==> config.mk <==
export PLATFORM = asap7
export DESIGN_NAME = alu_serial_flat
export DESIGN_NICKNAME = d
export VERILOG_FILES = /design/src/rtl/alu_serial_pkg.sv /design/src/rtl/alu_serial_if.sv /design/src/rtl/alu_digit.sv /design/src/rtl/alu_serial.sv /design/src/flat_wrapper.sv
export SDC_FILE = /design/constraint.sdc
export NUM_CORES = 1
export LEC_CHECK = 0
export ABC_AREA = 1
export BUFFER_PORTS_ARGS = -buffer_cell BUFx2_ASAP7_75t_R
export CORE_UTILIZATION = 52
export CORNER = TC
export DETAILED_ROUTE_END_ITERATION = 16
export MAX_ROUTING_LAYER = M5
export PLACE_DENSITY = 0.88
export SETUP_SLACK_MARGIN = 20.0
export SLEW_MARGIN = 20
export SYNTH_ARGS = -nofsm -noshare
export SYNTH_HDL_FRONTEND = slang
export SYNTH_SLANG_ARGS = --single-unit
==> constraint.sdc <==
# times in ps, capacitances in fF
create_clock -name clk -period 249 [get_ports clk]
set_input_delay 12.45 -clock clk [delete_from_list [all_inputs] [get_ports clk]]
set_output_delay 12.45 -clock clk [all_outputs]
set_load 10 [all_outputs]
==> src/rtl/alu_serial_pkg.sv <==
`default_nettype none
// +----------------------------------------------------------------------+
// | Module   : alu_serial_pkg                                            |
// | Brief    : Shared function-select codes and FSM state encoding for   |
// |            the digit-serial ALU.                                     |
// | Revision : 1.0  initial release                                      |
// +----------------------------------------------------------------------+
package alu_serial_pkg;

  // Function select {f1,f0}
  localparam logic [1:0] FN_AND  = 2'b00;
  localparam logic [1:0] FN_OR   = 2'b01;
  localparam logic [1:0] FN_NOTB = 2'b10;
  localparam logic [1:0] FN_ADD  = 2'b11;

  // Sequencer states
  typedef enum logic [1:0] {
    IDLE = 2'd0,
    RUN  = 2'd1,
    DONE = 2'd2
  } state_t;

endpackage
`default_nettype wire

==> src/rtl/alu_serial_if.sv <==
`default_nettype none
// +----------------------------------------------------------------------+
// | Module   : alu_serial_if                                             |
// | Brief    : Control, operand and result bundle of the serial ALU.     |
// |            master = requester side, slave = ALU side.                |
// | Revision : 1.0  initial release                                      |
// +----------------------------------------------------------------------+
interface alu_serial_if #(
  parameter int WIDTH = 8
);
  logic             start;
  logic             abort;
  logic             ready;
  logic             busy;
  logic             done;
  logic [WIDTH-1:0] A;
  logic [WIDTH-1:0] B;
  logic             invA;
  logic             enA;
  logic             enB;
  logic             Cin;
  logic             f1;
  logic             f0;
  logic [WIDTH-1:0] result;
  logic             Cout;
  logic             zero;
  logic             ovf;

  modport master (
    output start, abort, A, B, invA, enA, enB, Cin, f1, f0,
    input  ready, busy, done, result, Cout, zero, ovf
  );

  modport slave (
    input  start, abort, A, B, invA, enA, enB, Cin, f1, f0,
    output ready, busy, done, result, Cout, zero, ovf
  );
endinterface
`default_nettype wire

==> src/rtl/alu_digit.sv <==
`default_nettype none
// +----------------------------------------------------------------------+
// | Module   : alu_digit                                                 |
// | Brief    : Combinational DIGIT-bit ALU slice. Also reports the carry |
// |            into its top bit so the caller can form signed overflow.  |
// | Revision : 1.0  initial release                                      |
// +----------------------------------------------------------------------+
module alu_digit
  import alu_serial_pkg::*;
#(
  parameter int DIGIT = 1
) (
  input  logic [DIGIT-1:0] a,
  input  logic [DIGIT-1:0] b,
  input  logic             cin,
  input  logic [1:0]       fn,
  output logic [DIGIT-1:0] y,
  output logic             cout,
  output logic             cmsb
);

  logic [DIGIT:0]   carry;
  logic [DIGIT-1:0] sum;

  // Ripple-carry adder across the slice
  always_comb begin
    carry    = '0;
    sum      = '0;
    carry[0] = cin;
    for (int i = 0; i < DIGIT; i++) begin
      sum[i]     = a[i] ^ b[i] ^ carry[i];
      carry[i+1] = (a[i] & b[i]) | (carry[i] & (a[i] ^ b[i]));
    end
  end

  // Function mux; logic ops never report a carry
  always_comb begin
    y    = '0;
    cout = 1'b0;
    cmsb = 1'b0;
    unique case (fn)
      FN_AND:  y = a & b;
      FN_OR:   y = a | b;
      FN_NOTB: y = ~b;
      default: begin
        y    = sum;
        cout = carry[DIGIT];
        cmsb = carry[DIGIT-1];
      end
    endcase
  end

endmodule
`default_nettype wire

==> src/rtl/alu_serial.sv <==
`default_nettype none
// +----------------------------------------------------------------------+
// | Module   : alu_serial                                                |
// | Brief    : WIDTH-bit ALU computed DIGIT bits per clock through one   |
// |            shared slice, with start/ready/done handshake and abort.  |
// | Revision : 1.0  initial release                                      |
// +----------------------------------------------------------------------+
module alu_serial
  import alu_serial_pkg::*;
#(
  parameter int WIDTH = 8,
  parameter int DIGIT = 1
) (
  input  logic         clk,
  input  logic         rst_n,
  alu_serial_if.slave  bus
);

  localparam int            N    = WIDTH / DIGIT;
  localparam int            CW   = (N > 1) ? $clog2(N) : 1;
  localparam logic [CW-1:0] LAST = CW'(N - 1);

  if (WIDTH < 2 || DIGIT < 1 || (WIDTH % DIGIT) != 0) begin : g_bad_cfg
    $error("alu_serial: WIDTH must be >= 2 and a multiple of DIGIT");
  end

  state_t           state;
  logic [WIDTH-1:0] a_sh;
  logic [WIDTH-1:0] b_sh;
  logic [WIDTH-1:0] res_sh;
  logic [1:0]       fn_q;
  logic             carry_q;
  logic [CW-1:0]    cnt;
  logic [WIDTH-1:0] result_q;
  logic             cout_q;
  logic             zero_q;
  logic             ovf_q;
  logic             done_q;
  logic             busy_q;
  logic             ready_q;

  logic [WIDTH-1:0] ae;
  logic [WIDTH-1:0] be;
  logic [DIGIT-1:0] y;
  logic             d_cout;
  logic             d_cmsb;
  logic [WIDTH-1:0] res_next;

  assign ae = {WIDTH{bus.invA}} ^ (bus.A & {WIDTH{bus.enA}});
  assign be = bus.B & {WIDTH{bus.enB}};

  alu_digit #(.DIGIT(DIGIT)) u_digit (
    .a    (a_sh[DIGIT-1:0]),
    .b    (b_sh[DIGIT-1:0]),
    .cin  (carry_q),
    .fn   (fn_q),
    .y    (y),
    .cout (d_cout),
    .cmsb (d_cmsb)
  );

  // New digit enters at the top; after N steps the first digit sits at bit 0
  assign res_next = (res_sh >> DIGIT) | (WIDTH'(y) << (WIDTH - DIGIT));

  // Sequencer, operand/result shifters and registered outputs
  always_ff @(posedge clk or negedge rst_n) begin
    if (!rst_n) begin
      state    <= IDLE;
      a_sh     <= '0;
      b_sh     <= '0;
      res_sh   <= '0;
      fn_q     <= '0;
      carry_q  <= 1'b0;
      cnt      <= '0;
      result_q <= '0;
      cout_q   <= 1'b0;
      zero_q   <= 1'b0;
      ovf_q    <= 1'b0;
      done_q   <= 1'b0;
      busy_q   <= 1'b0;
      ready_q  <= 1'b1;
    end else begin
      done_q <= 1'b0;
      unique case (state)
        RUN: begin
          if (bus.abort) begin
            state   <= IDLE;
            busy_q  <= 1'b0;
            ready_q <= 1'b1;
          end else begin
            a_sh    <= a_sh >> DIGIT;
            b_sh    <= b_sh >> DIGIT;
            res_sh  <= res_next;
            carry_q <= d_cout;
            cnt     <= cnt + 1'b1;
            if (cnt == LAST) begin
              result_q <= res_next;
              cout_q   <= d_cout;
              ovf_q    <= d_cout ^ d_cmsb;
              zero_q   <= (res_next == '0);
              state    <= DONE;
              done_q   <= 1'b1;
              busy_q   <= 1'b0;
              ready_q  <= 1'b1;
            end
          end
        end
        default: begin
          // IDLE and DONE both accept; start outranks abort here
          if (bus.start) begin
            a_sh    <= ae;
            b_sh    <= be;
            fn_q    <= {bus.f1, bus.f0};
            carry_q <= bus.Cin;
            res_sh  <= '0;
            cnt     <= '0;
            state   <= RUN;
            busy_q  <= 1'b1;
            ready_q <= 1'b0;
          end else begin
            state <= IDLE;
          end
        end
      endcase
    end
  end

  assign bus.result = result_q;
  assign bus.Cout   = cout_q;
  assign bus.zero   = zero_q;
  assign bus.ovf    = ovf_q;
  assign bus.done   = done_q;
  assign bus.busy   = busy_q;
  assign bus.ready  = ready_q;

endmodule
`default_nettype wire

==> src/flat_wrapper.sv <==
// flat-port wrapper written by rule: the top's interface ports become plain ports
module alu_serial_flat import alu_serial_pkg::*;
#(
  parameter int WIDTH = 8,
  parameter int DIGIT = 1
)
  (clk, rst_n, bus_start, bus_abort, bus_A, bus_B, bus_invA, bus_enA, bus_enB, bus_Cin, bus_f1, bus_f0, bus_ready, bus_busy, bus_done, bus_result, bus_Cout, bus_zero, bus_ovf);
  alu_serial_if #(.WIDTH(WIDTH)) bus_i ();
  input  logic clk;
  input  logic rst_n;
  input wire logic [$bits(bus_i.start)-1:0] bus_start;
  input wire logic [$bits(bus_i.abort)-1:0] bus_abort;
  input wire logic [$bits(bus_i.A)-1:0] bus_A;
  input wire logic [$bits(bus_i.B)-1:0] bus_B;
  input wire logic [$bits(bus_i.invA)-1:0] bus_invA;
  input wire logic [$bits(bus_i.enA)-1:0] bus_enA;
  input wire logic [$bits(bus_i.enB)-1:0] bus_enB;
  input wire logic [$bits(bus_i.Cin)-1:0] bus_Cin;
  input wire logic [$bits(bus_i.f1)-1:0] bus_f1;
  input wire logic [$bits(bus_i.f0)-1:0] bus_f0;
  output wire logic [$bits(bus_i.ready)-1:0] bus_ready;
  output wire logic [$bits(bus_i.busy)-1:0] bus_busy;
  output wire logic [$bits(bus_i.done)-1:0] bus_done;
  output wire logic [$bits(bus_i.result)-1:0] bus_result;
  output wire logic [$bits(bus_i.Cout)-1:0] bus_Cout;
  output wire logic [$bits(bus_i.zero)-1:0] bus_zero;
  output wire logic [$bits(bus_i.ovf)-1:0] bus_ovf;
  assign bus_i.start = bus_start;
  assign bus_i.abort = bus_abort;
  assign bus_i.A = bus_A;
  assign bus_i.B = bus_B;
  assign bus_i.invA = bus_invA;
  assign bus_i.enA = bus_enA;
  assign bus_i.enB = bus_enB;
  assign bus_i.Cin = bus_Cin;
  assign bus_i.f1 = bus_f1;
  assign bus_i.f0 = bus_f0;
  assign bus_ready = bus_i.ready;
  assign bus_busy = bus_i.busy;
  assign bus_done = bus_i.done;
  assign bus_result = bus_i.result;
  assign bus_Cout = bus_i.Cout;
  assign bus_zero = bus_i.zero;
  assign bus_ovf = bus_i.ovf;
  alu_serial #(.WIDTH(WIDTH), .DIGIT(DIGIT)) u_core (.clk(clk), .rst_n(rst_n), .bus(bus_i));
endmodule
Word-level counts from Yosys, hierarchy flattened
Cells that the tools add are included.
{ "totals": {"regBits": 46, "latch_bits": 0, "ram_bits": 0, "romBits": 0, "inputBits": 26, "output_inout_bits": 14, "elab_cells": 76, "mem_count": 0} }
{ "op_classes": {"n_addsub": 1, "multipliers": 0, "div_mod_pow": 0, "order_cmp": 0, "eq_ne": 6, "n_shift": 0, "n_mux": 33, "bitwise": 14, "n_reduce_logical": 8} }
{ "ops": {"columns": ["operator", "count"], "rows": [
  ["8-bit two-way mux", 9],
  ["1-bit two-way mux", 17],
  ["8-bit bitwise AND", 2],
  ["3-bit two-way mux", 3],
  ["8-bit zero test", 1],
  ["7-bit by 8-bit bitwise OR with 8-bit output", 1],
  ["8-bit XOR", 1],
  ["2-bit two-way mux", 3],
  ["2-bit AND reduction", 3],
  ["2-bit by 1-bit equality test with 1-bit output, second input constant", 2],
  ["3-bit by 1-bit adder with 3-bit output, second input constant", 1],
  ["3-bit equality test, second input constant", 1],
  ["3-bit by 2-bit != test with 1-bit output, second input constant", 1],
  ["1-bit NOT", 3],
  ["1-bit case mux with 3 select lines", 1],
  ["3-bit AND reduction", 1],
  ["3-bit OR reduction", 1],
  ["1-bit XOR", 3],
  ["1-bit bitwise AND", 2],
  ["2-bit equality test, second input constant", 1],
  ["2-bit zero test", 1],
  ["2-bit != test, second input constant", 1],
  ["1-bit bitwise OR", 2],
  ["2-bit nonzero test", 1]
]} }

Longest topological paths before layout
Gate-level depths: netlist (run 1).
{ "depth": {"word_depth": 6, "mapped_depth": 7, "depth_no_buf": 6} }

Cells and area by module
A second synthesis (run 1) with hierarchy kept.
{ "hier_totals": {"hier_cells": 292, "hier_area_um2": 41.247} }
{ "modules_own_cells": {"columns": ["module", "n_inst", "cells_per_inst", "area_each_um2", "seq_area_each_um2"], "rows": [
  ["alu_serial", 1, 278, 39.905, 17.059],
  ["alu_digit", 1, 14, 1.341, 0.000]
]} }

Worst setup path after synthesis (run 1)
OpenSTA, ideal clock, no wires.
{ "synth_path": {"path_type": "register to register", "start": "register u_core.b_sh[0]", "end": "register u_core.result_q[7] (netlist: u_core.bus.result[7])", "setup_ps": 18.8, "arrival_time_ps": 238.4, "required_ps": 230.2, "slack_ps": -8.2, "path_stages_with_launch": 7, "path_buffers": 0, "synth_period_minus_slack_ps": 257.2, "cell_sequence": "DFFASRHQNx1 -> INVx1 -> FAx1 -> NOR3x1 -> NOR2x1 -> NAND3x1 -> AND2x2"} }
{ "synth_via": {"elab_chain_cells": 4, "word_cells_on_any_way": 7, "classes_between": "mux (1); bitwise (6)"} }
{ "synth_rtl": {"columns": ["element", "line_no", "text"], "rows": [
  ["start: declaration", "alu_serial.sv:29", "logic [WIDTH-1:0] b_sh;"],
  ["start signal: assignment", "alu_serial.sv:92", "b_sh <= b_sh >> DIGIT;"],
  ["1-bit XOR (2 in series)", "alu_digit.sv:31", "sum[i] = a[i] ^ b[i] ^ carry[i];"],
  ["1-bit case mux with 3 select lines *", "alu_digit.sv:41", "unique case (fn)"],
  ["7-bit by 8-bit bitwise OR with 8-bit output *", "alu_serial.sv:63", "assign res_next = (res_sh >> DIGIT) | (WIDTH'(y) << (WIDTH - DIGIT));"],
  ["end signal: assignment", "alu_serial.sv:97", "result_q <= res_next;"],
  ["end: declaration", "alu_serial.sv:34", "logic [WIDTH-1:0] result_q;"]
]} }
Every way passes the cells marked *; elsewhere a longest branch is shown, timed or not.
A chain may end at the register's enable or synchronous reset.

Worst setup path after layout (run 1)
{ "layout_path": {"start": "register u_core.carry_q", "end": "register u_core.result_q[7] (netlist: u_core.bus.result[7])"} }
{ "layout_via": {"elab_chain_cells": 3} }
{ "layout_rtl": {"columns": ["element", "line_no", "text"], "rows": [
  ["start: declaration", "alu_serial.sv:32", "logic carry_q;"],
  ["start signal: assignment", "alu_serial.sv:94", "carry_q <= d_cout;"],
  ["start signal: assignment", "alu_serial.sv:114", "carry_q <= bus.Cin;"],
  ["1-bit XOR", "alu_digit.sv:31", null],
  ["1-bit case mux with 3 select lines", "alu_digit.sv:41", null],
  ["7-bit by 8-bit bitwise OR with 8-bit output", "alu_serial.sv:63", null]
]} }
No other way between the ends.

==> results.md, run 1 <==
* Vias in the first global route at 2480
* Worst-Skew Late Latency at 56 ps
* Root Driver: BUFx2
* Max Slew Vio Count at 0
* Primary FF master, synth: DFFASRHQNx1
* Residual DRC count at 0
* WP data arrival at 285 ps
* Design Area, Final at roughly 48 um^2
* Overall power at 0.8685 mW
* Synth warn at 1
* Fin crit period at 245.8 ps
* DRT Wirelength at 669 um
* Std-Cell Rows at 30
* First-pass GRT wire length at 1075 um
* Pint at 0.5031 mW
* Reg clk slew, reported paths at roughly 37 ps
* Worst setup EP type: flop
* M2 Resource Use GR at about 16%
* Seq pwr share at 35.8%
* Final core area utilization at 71.09%
* MaxCap Viol Count at 0
* WL per Instance at 1.490 um
* Crit share post-route at 98.73%
* Area Overhead vs Synth at 32.32%
* Rel. slew slack at 67.26%
* Switching power at ~0.37 mW
* Static leakage at 33.05 nW
* Mapped cell area at 35.95 um^2
* Antenna Violating Nets Remaining at 0
* # clock sinks at 45
* Vias per inst at 5.866
* Critical Path Source Type: flop
* Iter 0 DRT Violations at 97
* M4 usage at 2.507%
* Sequential share of the synthesized area at 47.45%
* Die ar. at 106.4 um^2
* Final Hold Viols at 0
* P per Cell Area at 18260 mW/mm^2
* # IOs at 40
* Fraction of layout cells with a size suffix above 1 at 35.73%
* Outcome: finished, final reports clean
* WHS at 2.261 ps
* Comb pwr share at 49.9%
* Slew of the pin with the lowest slew margin at 104.8 ps
* Worst min path class: input pin to asynchronous set/reset pin
* Clock power share at between 10% and 20%
* CTS max path bufs at 2
* Initial DRT Pass Iterations at 3
* CTS tree: done
* Syn Inst Count at about 250
* Final worst-path setup slack at around 3.2 ps
* Nets@finish at 415
* H-tree Lvls at 2
* Total grt overflow at 0
* Total GRT Usage at 9.869%
* Via count at 2634
* Highest clock rate at 4.068 GHz
* Die height at 10.32 um
* Grt peak-use layer: M3
* Grt M3 use at ~16%
* Count of input and output buffers at 39
* Layout Skew at 5.815 ps
* Largest net degree at the start of global routing at 30
* Ys async rst share at 100.0%
* Pre-CTS WS at 3.247 ps
* Critical Path RT at around 290 ps
* RSZ-0062 raised after global routing: yes
* DP Area at 42.78 um^2
* Net Sw Frac at between 40% and 50%
* Diode count at 0
* CTS Buf Count at 5
* Effective utilization at floorplan at between 50% and 60%
* Dpl hpwl at 451.7 um
* Final setup vio count at 0
* Number of distinct library cells after synthesis at 30
* Fillers at around 320
* Seq cells post-synth at between 40 and 50
* CP Max Fanout at 2
* GPL Wtd Cong at ~0.56
* Die width at 10.32 um
* Core Area at 66.92 um^2
* Worst vdd ir at 4.396 mV
* Crit Path Class: flop to flop
* Mean Syn Cell Area at approximately 0.14 um^2
==> through the flow <==
stage	instances	TNS, ps
floorplan	293	0
global placement	394	0
detailed placement	394	0
CTS	435	0
global route	449	-3.916
finish	449	0
==> routing by layer <==
layer  share of wire (%)  vias to the layer above  wire [um]
M7                     0                        -          0
M2                    34                     1444        228
M5                   3.3                        0         22
M3                    53                      133        353
M4                   9.6                       24         64
M1                     -                     1033          -
M6                     0                        0          0
==> logic make-up (layout without fill, tap and decap cells) <==
kind of cell,Yosys count,in the layout,synth area share (%)
XOR/XNOR,3,3,1.338
adder cells (fa/ha/maj),1,1,0.5677
buffers and inverters,54,149,8.556
flip-flops,45,45,47.45
other,1,45,0.1217
AO/OA/AOI/OAI,85,85,25.67
AND/OR/NAND/NOR,60,61,16.30
==> synthesized netlist by cell type, types with 2 or more instances <==
library cell	instances	share of area, %
OR3x1	6	1.5
DFFASRHQNx1	45	47
AO22x1	8	2.9
AND3x1	2	0.49
BUFx2	8	1.6
XOR2x2	2	0.89
NOR2x1	16	3.9
AO21x1	24	5.8
NAND2x1	26	6.3
BUFx3	3	0.73
NOR2x2	2	0.81
OA21x2	15	4.3
NOR3x1	2	0.89
AND2x2	2	0.49
AOI21x1	10	3.2
OAI21x1	25	8.1
INVx1	40	4.9
==> placed cells by master, fill, tap and decap left out, types with 6 or more instances in the layout <==
master / netlist / final
BUFx3: 3 / 22
OR3x1: 6 / 6
OAI21x1: 25 / 25
NAND2x1: 26 / 25
OA21x2: 15 / 15
TIEHIx1: 1 / 45
AO22x1: 8 / 8
NOR2x1: 16 / 16
AOI21x1: 10 / 10
INVx1: 40 / 37
DFFASRHQNx1: 45 / 45
AO21x1: 24 / 24
BUFx2: 8 / 78
==> repair_timing <==
| action | in CTS | in global routing |
|---|---|---|
| setup buffers | 5 | 6 |
| gates resized for setup | 3 | 7 |
| endpoints found under the hold margin | 44 | 3 |
| gates cloned | 0 | 4 |
| hold buffers | 28 | 4 |
| pin swaps | 2 | 5 |
| endpoints found under the setup margin | 12 | 31 |
==> flip-flops by register name, indices dropped and copies added (netlist names) <==
register and count:
u_core.bus.busy 1, u_core.carry_q 1, u_core.bus.ready 1, u_core.bus.zero 1
u_core.cnt 3, u_core.bus.Cout 1, u_core.bus.done 1, u_core.a_sh 8
u_core.res_sh 7, u_core.bus.result 8, u_core.state 2, u_core.fn_q 2
u_core.bus.ovf 1, u_core.b_sh 8
==> final timing paths <==
| path | start | to | slack [ps] | cells after the start |
|---|---|---|---|---|
| worst max-delay path | u_core.carry_q$_DFFE_PN0P_ | u_core.bus.result[7]$_DFFE_PN0P_ | 3 | 6 |
| worst min-delay path | rst_n | u_core.fn_q[0]$_DFFE_PN0P_ | 2 | 4 |
| worst max register to register | u_core.carry_q$_DFFE_PN0P_ | u_core.bus.result[7]$_DFFE_PN0P_ | 3 | 6 |
| worst min register to register | u_core.bus.ready$_DFFE_PN1P_ | u_core.bus.ready$_DFFE_PN1P_ | 58 | 1 |
| max in group asynchronous | rst_n | u_core.bus.ready$_DFFE_PN1P_ | 176 | 4 |
| min in group clk | bus_B[7] | u_core.b_sh[7]$_DFFE_PN0P_ | 5 | 4 |
==> cell type report <==
class,instances,area [um^2],share of cell area [%]
timing repair buffer,100,8.106,17.04
tie,45,1.968,4.137
clock buffer,8,0.8456,1.778
multi-input combinational,150,15.98,33.59
tap,60,1.750,3.678
inverter,41,1.866,3.923
sequential,45,17.06,35.86
==> power groups by stage <==
stage	Sequential, mW	Clock [mW]	Combinational (mW)
final	0.311	0.124	0.433
after detailed placement	0.318	0	0.391
after global routing	0.315	0.131	0.450
after global placement	0.316	0	0.385
after floorplan	0.314	0	0.327
after CTS	0.311	0.124	0.416
==> critical path, stage by stage (launching register included) <==
cell and delay [ps]:
DFFASRHQNx1 71, INVx2 17, FAx1 56, NOR3x1 21
NOR2x1 18, NAND3x1 21, AND2x2 24
Note: power is estimated with default switching activity, not from simulation.
==> run 2: changes to the inputs <==
--- a/config.mk
+++ b/config.mk
@@ -7,6 +7,7 @@
 export LEC_CHECK = 0
 export ABC_AREA = 1
 export BUFFER_PORTS_ARGS = -buffer_cell BUFx2_ASAP7_75t_R
+export CORE_ASPECT_RATIO = 1.2
 export CORE_UTILIZATION = 52
 export CORNER = TC
 export DETAILED_ROUTE_END_ITERATION = 16
==> run 2 against run 1 <==
  * Total power is 3.2% lower
  * Non-clock buffer count down 10
  * Die area grew 0.12%
  * The flow now finishes with violations (negative hold slack)
  * Cell area decreased by 2.0%
  * Largest cell class unchanged
==> results.md, run 2 (synthesis gave the netlist of run 1 again) <==
* Final TNS setup at 0 ps (unchanged)
* First-pass GRT wire length at 1053 um (-2.0%)
* Final Hold Viols at 1 (+1)
* RSZ-0062 raised after global routing: yes
* CTS tree: done
* Highest clock rate at 4.068 GHz (about the same)
* # IOs at 40 (unchanged)
* Slew of the pin with the lowest slew margin at 89.91 ps (-14.84 ps)
* Crit Path Class: flop to flop
* Die height at 11.11 um (+7.7%)
* Critical Path Source Type: flop
* Die width at 9.590 um (-7.0%)
* Leading cell type in the layout, fill and taps excluded: BUFx2
* Area Overhead vs Synth at 29.68%
* Die ar. at 106.5 um^2 (+0.12%)
* Overall power at 0.8409 mW (-3.2%)
* WP data arrival at 288 ps (+3 ps)
* CTS Buf Count at 5 (unchanged)
* Residual DRC count at 0 (unchanged)
* Diode count at 0 (unchanged)
* WL M3 at 343 um (-2.8%)
* M2 Wirelength at 212 um (-7.0%)
* Antenna Violating Nets Remaining at 0 (unchanged)
* DP Area at 42.78 um^2 (unchanged)
* Fraction of layout cells with a size suffix above 1 at 34.13% (-1.6 points)
* GPL Wtd Cong at 0.5711 (+1.2%)
* Root Driver: BUFx2
* Critical Path RT at 291 ps (+3 ps)
* Count of input and output buffers at 39 (unchanged)
* Layout Skew at 5.790 ps (-0.02495 ps)
* Total GRT Usage at 9.895% (+0.026 points)
* CTS max path bufs at 2 (unchanged)
* Core Area at 67.36 um^2 (+0.65%)
* WL per Instance at 1.423 um (-4.5%)
* Reg clk slew, reported paths at 42 ps (+4 ps)
* Std-Cell Rows at 33 (+10%)
* CP Max Fanout at 2 (unchanged)
* DRT Wirelength at 632 um (-5.5%)
* Fillers at 322 (-0.62%)
* Static leakage at 31.36 nW (-5.1%)
* Vias in the first global route at 2492 (+0.48%)
* Fin crit period at 245.8 ps (+0.008460 ps)
* Design Area, Final at 46.63 um^2 (-2.0%)
* Register area at 17.06 um^2 (unchanged)
* Initial DRT Pass Iterations at 4 (+1)
* Crit share post-route at 98.73% (about the same)
* Routed wl M4 at 59 um (-7.8%)
* R2r setup slk at 3 ps (about the same)
* # clock sinks at 45 (unchanged)
* Worst r2r path cells at 6 (unchanged)
* Rel. slew slack at 71.90% (+4.6 points)
* Largest net degree at the start of global routing at 25 (-17%)
* Failing checks: negative hold slack
* Max Slew Vio Count at 0 (unchanged)
* H-tree Lvls at 2 (unchanged)
* Nets@finish at 404 (-2.7%)
* Vias per inst at 5.786 (-1.4%)
* Via count at 2569 (-2.5%)
* MaxCap Viol Count at 0 (unchanged)
* Worst vdd ir at 4.403 mV (+0.15%)
* RR Startpoint: u_core.a_sh[0]$_DFFE_PN0P_
* R2r endpoint: u_core.bus.result[7]$_DFFE_PN0P_
* Iter 0 DRT Violations at 52 (-46%)
* WHS at -0.5201 ps (-2.781 ps)
* Final setup vio count at 0 (unchanged)
* Effective utilization at floorplan at 53.38% (-0.35 points)
* Leading cell types in the layout, fill and taps excluded: BUFx2, DFFASRHQNx1, TIEHIx1
* Worst setup EP type: flop
* Multi-input logic area at 15.89 um^2 (-0.55%)
* Worst-Skew Late Latency at 56 ps (about the same)
* Outcome: finished with violations
* P per Cell Area at 18040 mW/mm^2 (-1.2%)
* Worst min path class: input pin to asynchronous set/reset pin
* Dpl hpwl at 448.7 um (-0.66%)
* Total grt overflow at 0 (unchanged)
## run 2: worst max path at each step
stage	from	endpoint	slack (ps)	cells past startpoint
6_report	u_core.a_sh[0]$_DFFE_PN0P_	u_core.bus.result[7]$_DFFE_PN0P_	3	6
5_1_grt	u_core.a_sh[0]$_DFFE_PN0P_	u_core.bus.result[7]$_DFFE_PN0P_	-3	6
4_1_cts	u_core.b_sh[0]$_DFFE_PN0P_	u_core.bus.result[7]$_DFFE_PN0P_	5	6
3_5_place_dp	u_core.a_sh[0]$_DFFE_PN0P_	u_core.bus.result[7]$_DFFE_PN0P_	0.04	6
3_3_place_gp	u_core.a_sh[0]$_DFFE_PN0P_	u_core.bus.result[7]$_DFFE_PN0P_	6	6
2_1_floorplan	u_core.b_sh[0]$_DFFE_PN0P_	u_core.bus.result[7]$_DFFE_PN0P_	3	6
## run 2: critical path, stage by stage (launching register included)
cell and delay, ps:
DFFASRHQNx1 74, INVx2 19, FAx1 53, NOR3x1 21
NOR2x1 18, NAND3x1 21, AND2x2 24
## run 2: stage by stage
stage	utilization, %	hold slack (ps)	setup WS (ps)	cells
5_1_grt	69.22	-0.3920	-2.963	444
3_3_place_gp	63.51	29.27	5.560	398
6_report	69.22	-0.5201	3.165	444
3_5_place_dp	63.51	29.44	0.03529	398
4_1_cts	68.38	0.6712	4.622	438
2_1_floorplan	-	-14.22	2.659	293
## run 2: final cells by class
type                    count  share of cell area (%)
clock buffers               6                   1.157
clock inverters             2                  0.3440
multi-input cells         149                   34.08
well taps                  66                   4.128
repair buffers             90                   15.48
tie cells                  45                   4.221
inverters                  41                   4.003
flip-flops and latches     45                   36.59
## run 2: per-layer routing
metal / up-vias / GRT usage [%] / share of wire (%)
M1: 1009 / - / -
M2: 1411 / 15.59 / 34
M3: 129 / 16.39 / 54
M4: 20 / 2.848 / 9.3
M5: 0 / 2.027 / 2.5
M6: 0 / - / 0
M7: - / - / 0
## run 2: what timing repair did
action | 4_1_cts | 5_1_grt
setup buffers | 7 | 3
gates resized for setup | 5 | 2
hold buffers | 25 | 2
pin swaps | 1 | 2
setup endpoints to repair | 21 | 12
cloned | 0 | 1
hold endpoints to repair | 42 | 2
## run 2: power breakdown
part	switching [mW]	total, mW	internal [mW]
sequential	0.0411	0.311	0.270
clock	0.0702	0.108	0.0376
combinational	0.253	0.422	0.170
==> run 3: changes to the inputs <==
--- a/config.mk
+++ b/config.mk
@@ -7,10 +7,13 @@
 export LEC_CHECK = 0
 export ABC_AREA = 1
 export BUFFER_PORTS_ARGS = -buffer_cell BUFx2_ASAP7_75t_R
+export CELL_PAD_IN_SITES_DETAIL_PLACEMENT = 1
+export CELL_PAD_IN_SITES_GLOBAL_PLACEMENT = 1
 export CORE_ASPECT_RATIO = 1.2
-export CORE_UTILIZATION = 52
+export CORE_UTILIZATION = 42
 export CORNER = TC
 export DETAILED_ROUTE_END_ITERATION = 16
+export GPL_TIMING_DRIVEN = 0
 export MAX_ROUTING_LAYER = M5
 export PLACE_DENSITY = 0.88
 export SETUP_SLACK_MARGIN = 20.0
==> run 3 against run 2 <==
  * The run ends with negative hold slack, negative setup slack unresolved
  * Setup slack got worse by 6.9 ps
  * Die area rose by 19%
  * Critical path depth did not move
  * Count of clock-buffer cells in the layout rose by 1
  * Cell area rose by 11%
  * Combinational power rose by 21%
  * Flip-flop and latch count did not move
  * Routed wire length rose by 48%
  * Clock skew rose by 1.2 ps
  * Sequential share of layout area fell by 3.6 points
  * First-iteration DRC count fell by 83%
  * Largest power group unchanged
  * Highest routed layer unchanged
==> results.md, run 3 (synthesis gave the netlist of run 1 again) <==
* Std-Cell Rows at 37 (+12%)
* Residual DRC count at 0 (unchanged)
* WP data arrival at 297 ps (+9 ps)
* CTS max path bufs at 2 (unchanged)
* R2r endpoint: u_core.bus.result[7]$_DFFE_PN0P_
* H-tree Lvls at 2 (unchanged)
* DRT Wirelength at 937 um (+48%)
* Worst setup EP type: flop
* Max Slew Vio Count at 0 (unchanged)
* Final Non-Filler Cells at 483 (+8.8%)
* Rel. slew slack at 35.41% (-36 points)
* GPL Wtd Cong at 0.5365 (-6.1%)
* Antenna Violating Nets Remaining at 0 (unchanged)
* M2 Wirelength at 305 um (+44%)
* Die height at 12.14 um (+9.2%)
* Root Driver: BUFx2
* First-pass GRT wire length at 1340 um (+27%)
* # clock sinks at 45 (unchanged)
* Leading cell types in the layout, fill and taps excluded: BUFx2, DFFASRHQNx1, TIEHIx1
* Worst-Skew Late Latency at 58 ps (+2 ps)
* Highest clock rate at 3.957 GHz (-2.7%)
* CP max-delay cell: DFFASRHQNx1
* CTS Buf Count at 5 (unchanged)
* P per Cell Area at 18290 mW/mm^2 (+1.4%)
* Final setup vio count at 1 (+1)
* Multi-input logic area at 16.53 um^2 (+4.0%)
* RSZ-0062 raised after global routing: yes
* Fin crit period at 252.7 ps (+6.902 ps)
* Crit share post-route at 101.5% (+2.8 points)
* Slew of the pin with the lowest slew margin at 206.7 ps (+116.8 ps)
* Die ar. at 126.8 um^2 (+19%)
* Final core area utilization at 61.92% (-7.3 points)
* WL M3 at 556 um (+62%)
* WL per Instance at 1.940 um (+36%)
* Hold Crit Depth at 5
* Vias in the first global route at 2780 (+12%)
* Final Hold Viols at 1 (unchanged)
* Crit path cell chain: INVx2, FAx1, NOR3x1, NOR2x1, NAND3x1, AND2x2
* Final worst-path setup slack at -3.736 ps (-6.902 ps)
* Layout Skew at 6.963 ps (+1.173 ps)
* Min-delay src: bus_B[5]
* Critical Path Source Type: flop
* Worst vdd ir at 4.668 mV (+6.0%)
* MaxCap Viol Count at 0 (unchanged)
* R2r setup slk at -4 ps (-7 ps)
* Initial DRT Pass Iterations at 3 (-1)
* Nets@finish at 435 (+7.7%)
* WHS at -0.1548 ps (+0.3654 ps)
* CP Max Fanout at 2 (unchanged)
* Failing checks: negative hold slack, negative setup slack
* Leading cell type in the layout, fill and taps excluded: BUFx2
* Diode count at 0 (unchanged)
* Outcome: finished with violations
* Worst path max stage delay at 74 ps (about the same)
* Hold Path Sink: u_core.b_sh[5]$_DFFE_PN0P_
* Count of input and output buffers at 37 (-5.1%)
* RR Startpoint: u_core.a_sh[0]$_DFFE_PN0P_
* Core Area at 83.62 um^2 (+24%)
* Routed wl M4 at 54 um (-8.5%)
* Area Overhead vs Synth at 44.00%
* Iter 0 DRT Violations at 9 (-83%)
* Vias per inst at 5.781 (about the same)
* Static leakage at 38.69 nW (+23%)
* Fillers at 625 (+94%)
* Largest net degree at the start of global routing at 46 (+84%)
* Crit Path Class: flop to flop
* Effective utilization at floorplan at 43.00% (-10 points)
* Worst min path class: input pin to flop
* Final TNS setup at -3.736 ps (-3.736 ps)
* Via count at 2792 (+8.7%)
* Total GRT Usage at 10.75% (+0.86 points)
* Critical Path RT at 293 ps (+2 ps)
* Dpl hpwl at 505 um (+13%)
* Fraction of layout cells with a size suffix above 1 at 42.30% (+8.2 points)
* CTS tree: done
* Worst r2r path cells at 6 (unchanged)
* Register area at 17.06 um^2 (unchanged)
* Die width at 10.45 um (+8.9%)
* Total grt overflow at 0 (unchanged)
* Placed cells at 404 (+1.5%)
* # IOs at 40 (unchanged)
* Reg clk slew, reported paths at 42 ps (about the same)
## run 3: worst max path at each step
stage / startpoint / to / slack [ps]
floorplan: u_core.b_sh[0]$_DFFE_PN0P_ / u_core.bus.result[7]$_DFFE_PN0P_ / 3
global placement: u_core.b_sh[0]$_DFFE_PN0P_ / u_core.bus.result[7]$_DFFE_PN0P_ / -7
detailed placement: u_core.b_sh[0]$_DFFE_PN0P_ / u_core.bus.result[7]$_DFFE_PN0P_ / -10
CTS: u_core.b_sh[0]$_DFFE_PN0P_ / u_core.bus.result[7]$_DFFE_PN0P_ / 6
global route: u_core.b_sh[0]$_DFFE_PN0P_ / u_core.bus.result[7]$_DFFE_PN0P_ / -8
finish: u_core.a_sh[0]$_DFFE_PN0P_ / u_core.bus.result[7]$_DFFE_PN0P_ / -4
## run 3: report_power, final
part | switching, mW | total, mW | internal [mW]
logic | 0.291 | 0.509 | 0.217
clock network | 0.0724 | 0.128 | 0.0560
registers | 0.0400 | 0.310 | 0.270
## run 3: layer usage
metal / share of wire, % / GRT usage [%] / up-vias
M6: 0 / - / 0
M7: 0 / - / -
M5: 2.2 / 2.177 / 0
M4: 5.8 / 2.219 / 21
M1: - / - / 1071
M3: 59 / 19.14 / 127
M2: 33 / 16.27 / 1573
## run 3: cell type report
cell class / instances / share of cell area (%)
Tie cell: 45 / 3.802
Clock buffer: 7 / 1.493
Buffer: 12 / 2.929
Tap cell: 74 / 4.168
Clock inverter: 1 / 0.1690
Inverter: 41 / 3.745
Sequential cell: 45 / 32.95
Multi-Input combinational cell: 149 / 31.93
Timing Repair Buffer: 109 / 18.81
## run 3: worst max-delay path, delay by kind of cell, from the launching register on
family                     cells  cell delay, ps
and+or+nand+nor                4              89
adders and majority gates      1              58
buffers and inverters          1              18
DFF                            1              74
## run 3: repair_timing
| item | in CTS | in global routing |
|---|---|---|
| hold buffers | 32 | 3 |
| setup buffers | 18 | 15 |
| gates cloned | 0 | 4 |
| pin swaps | 6 | 8 |
| endpoints found under the hold margin | 63 | 3 |
| resized for setup | 16 | 34 |
| endpoints found under the setup margin | 40 | 29 |
## run 3: through the flow
stage | hold WS (ps) | setup WS, ps | area [um^2] | total power [mW]
detailed placement | 38.14 | -9.588 | 42.85 | 0.7050
finish | -0.1548 | -3.736 | 51.77 | 0.9471
CTS | 1.211 | 5.625 | 48.60 | 0.8871
global placement | 37.86 | -6.669 | 42.85 | 0.6974
global route | -0.7317 | -7.507 | 51.77 | 0.9768
floorplan | -14.22 | 2.659 | 38.00 | 0.6405
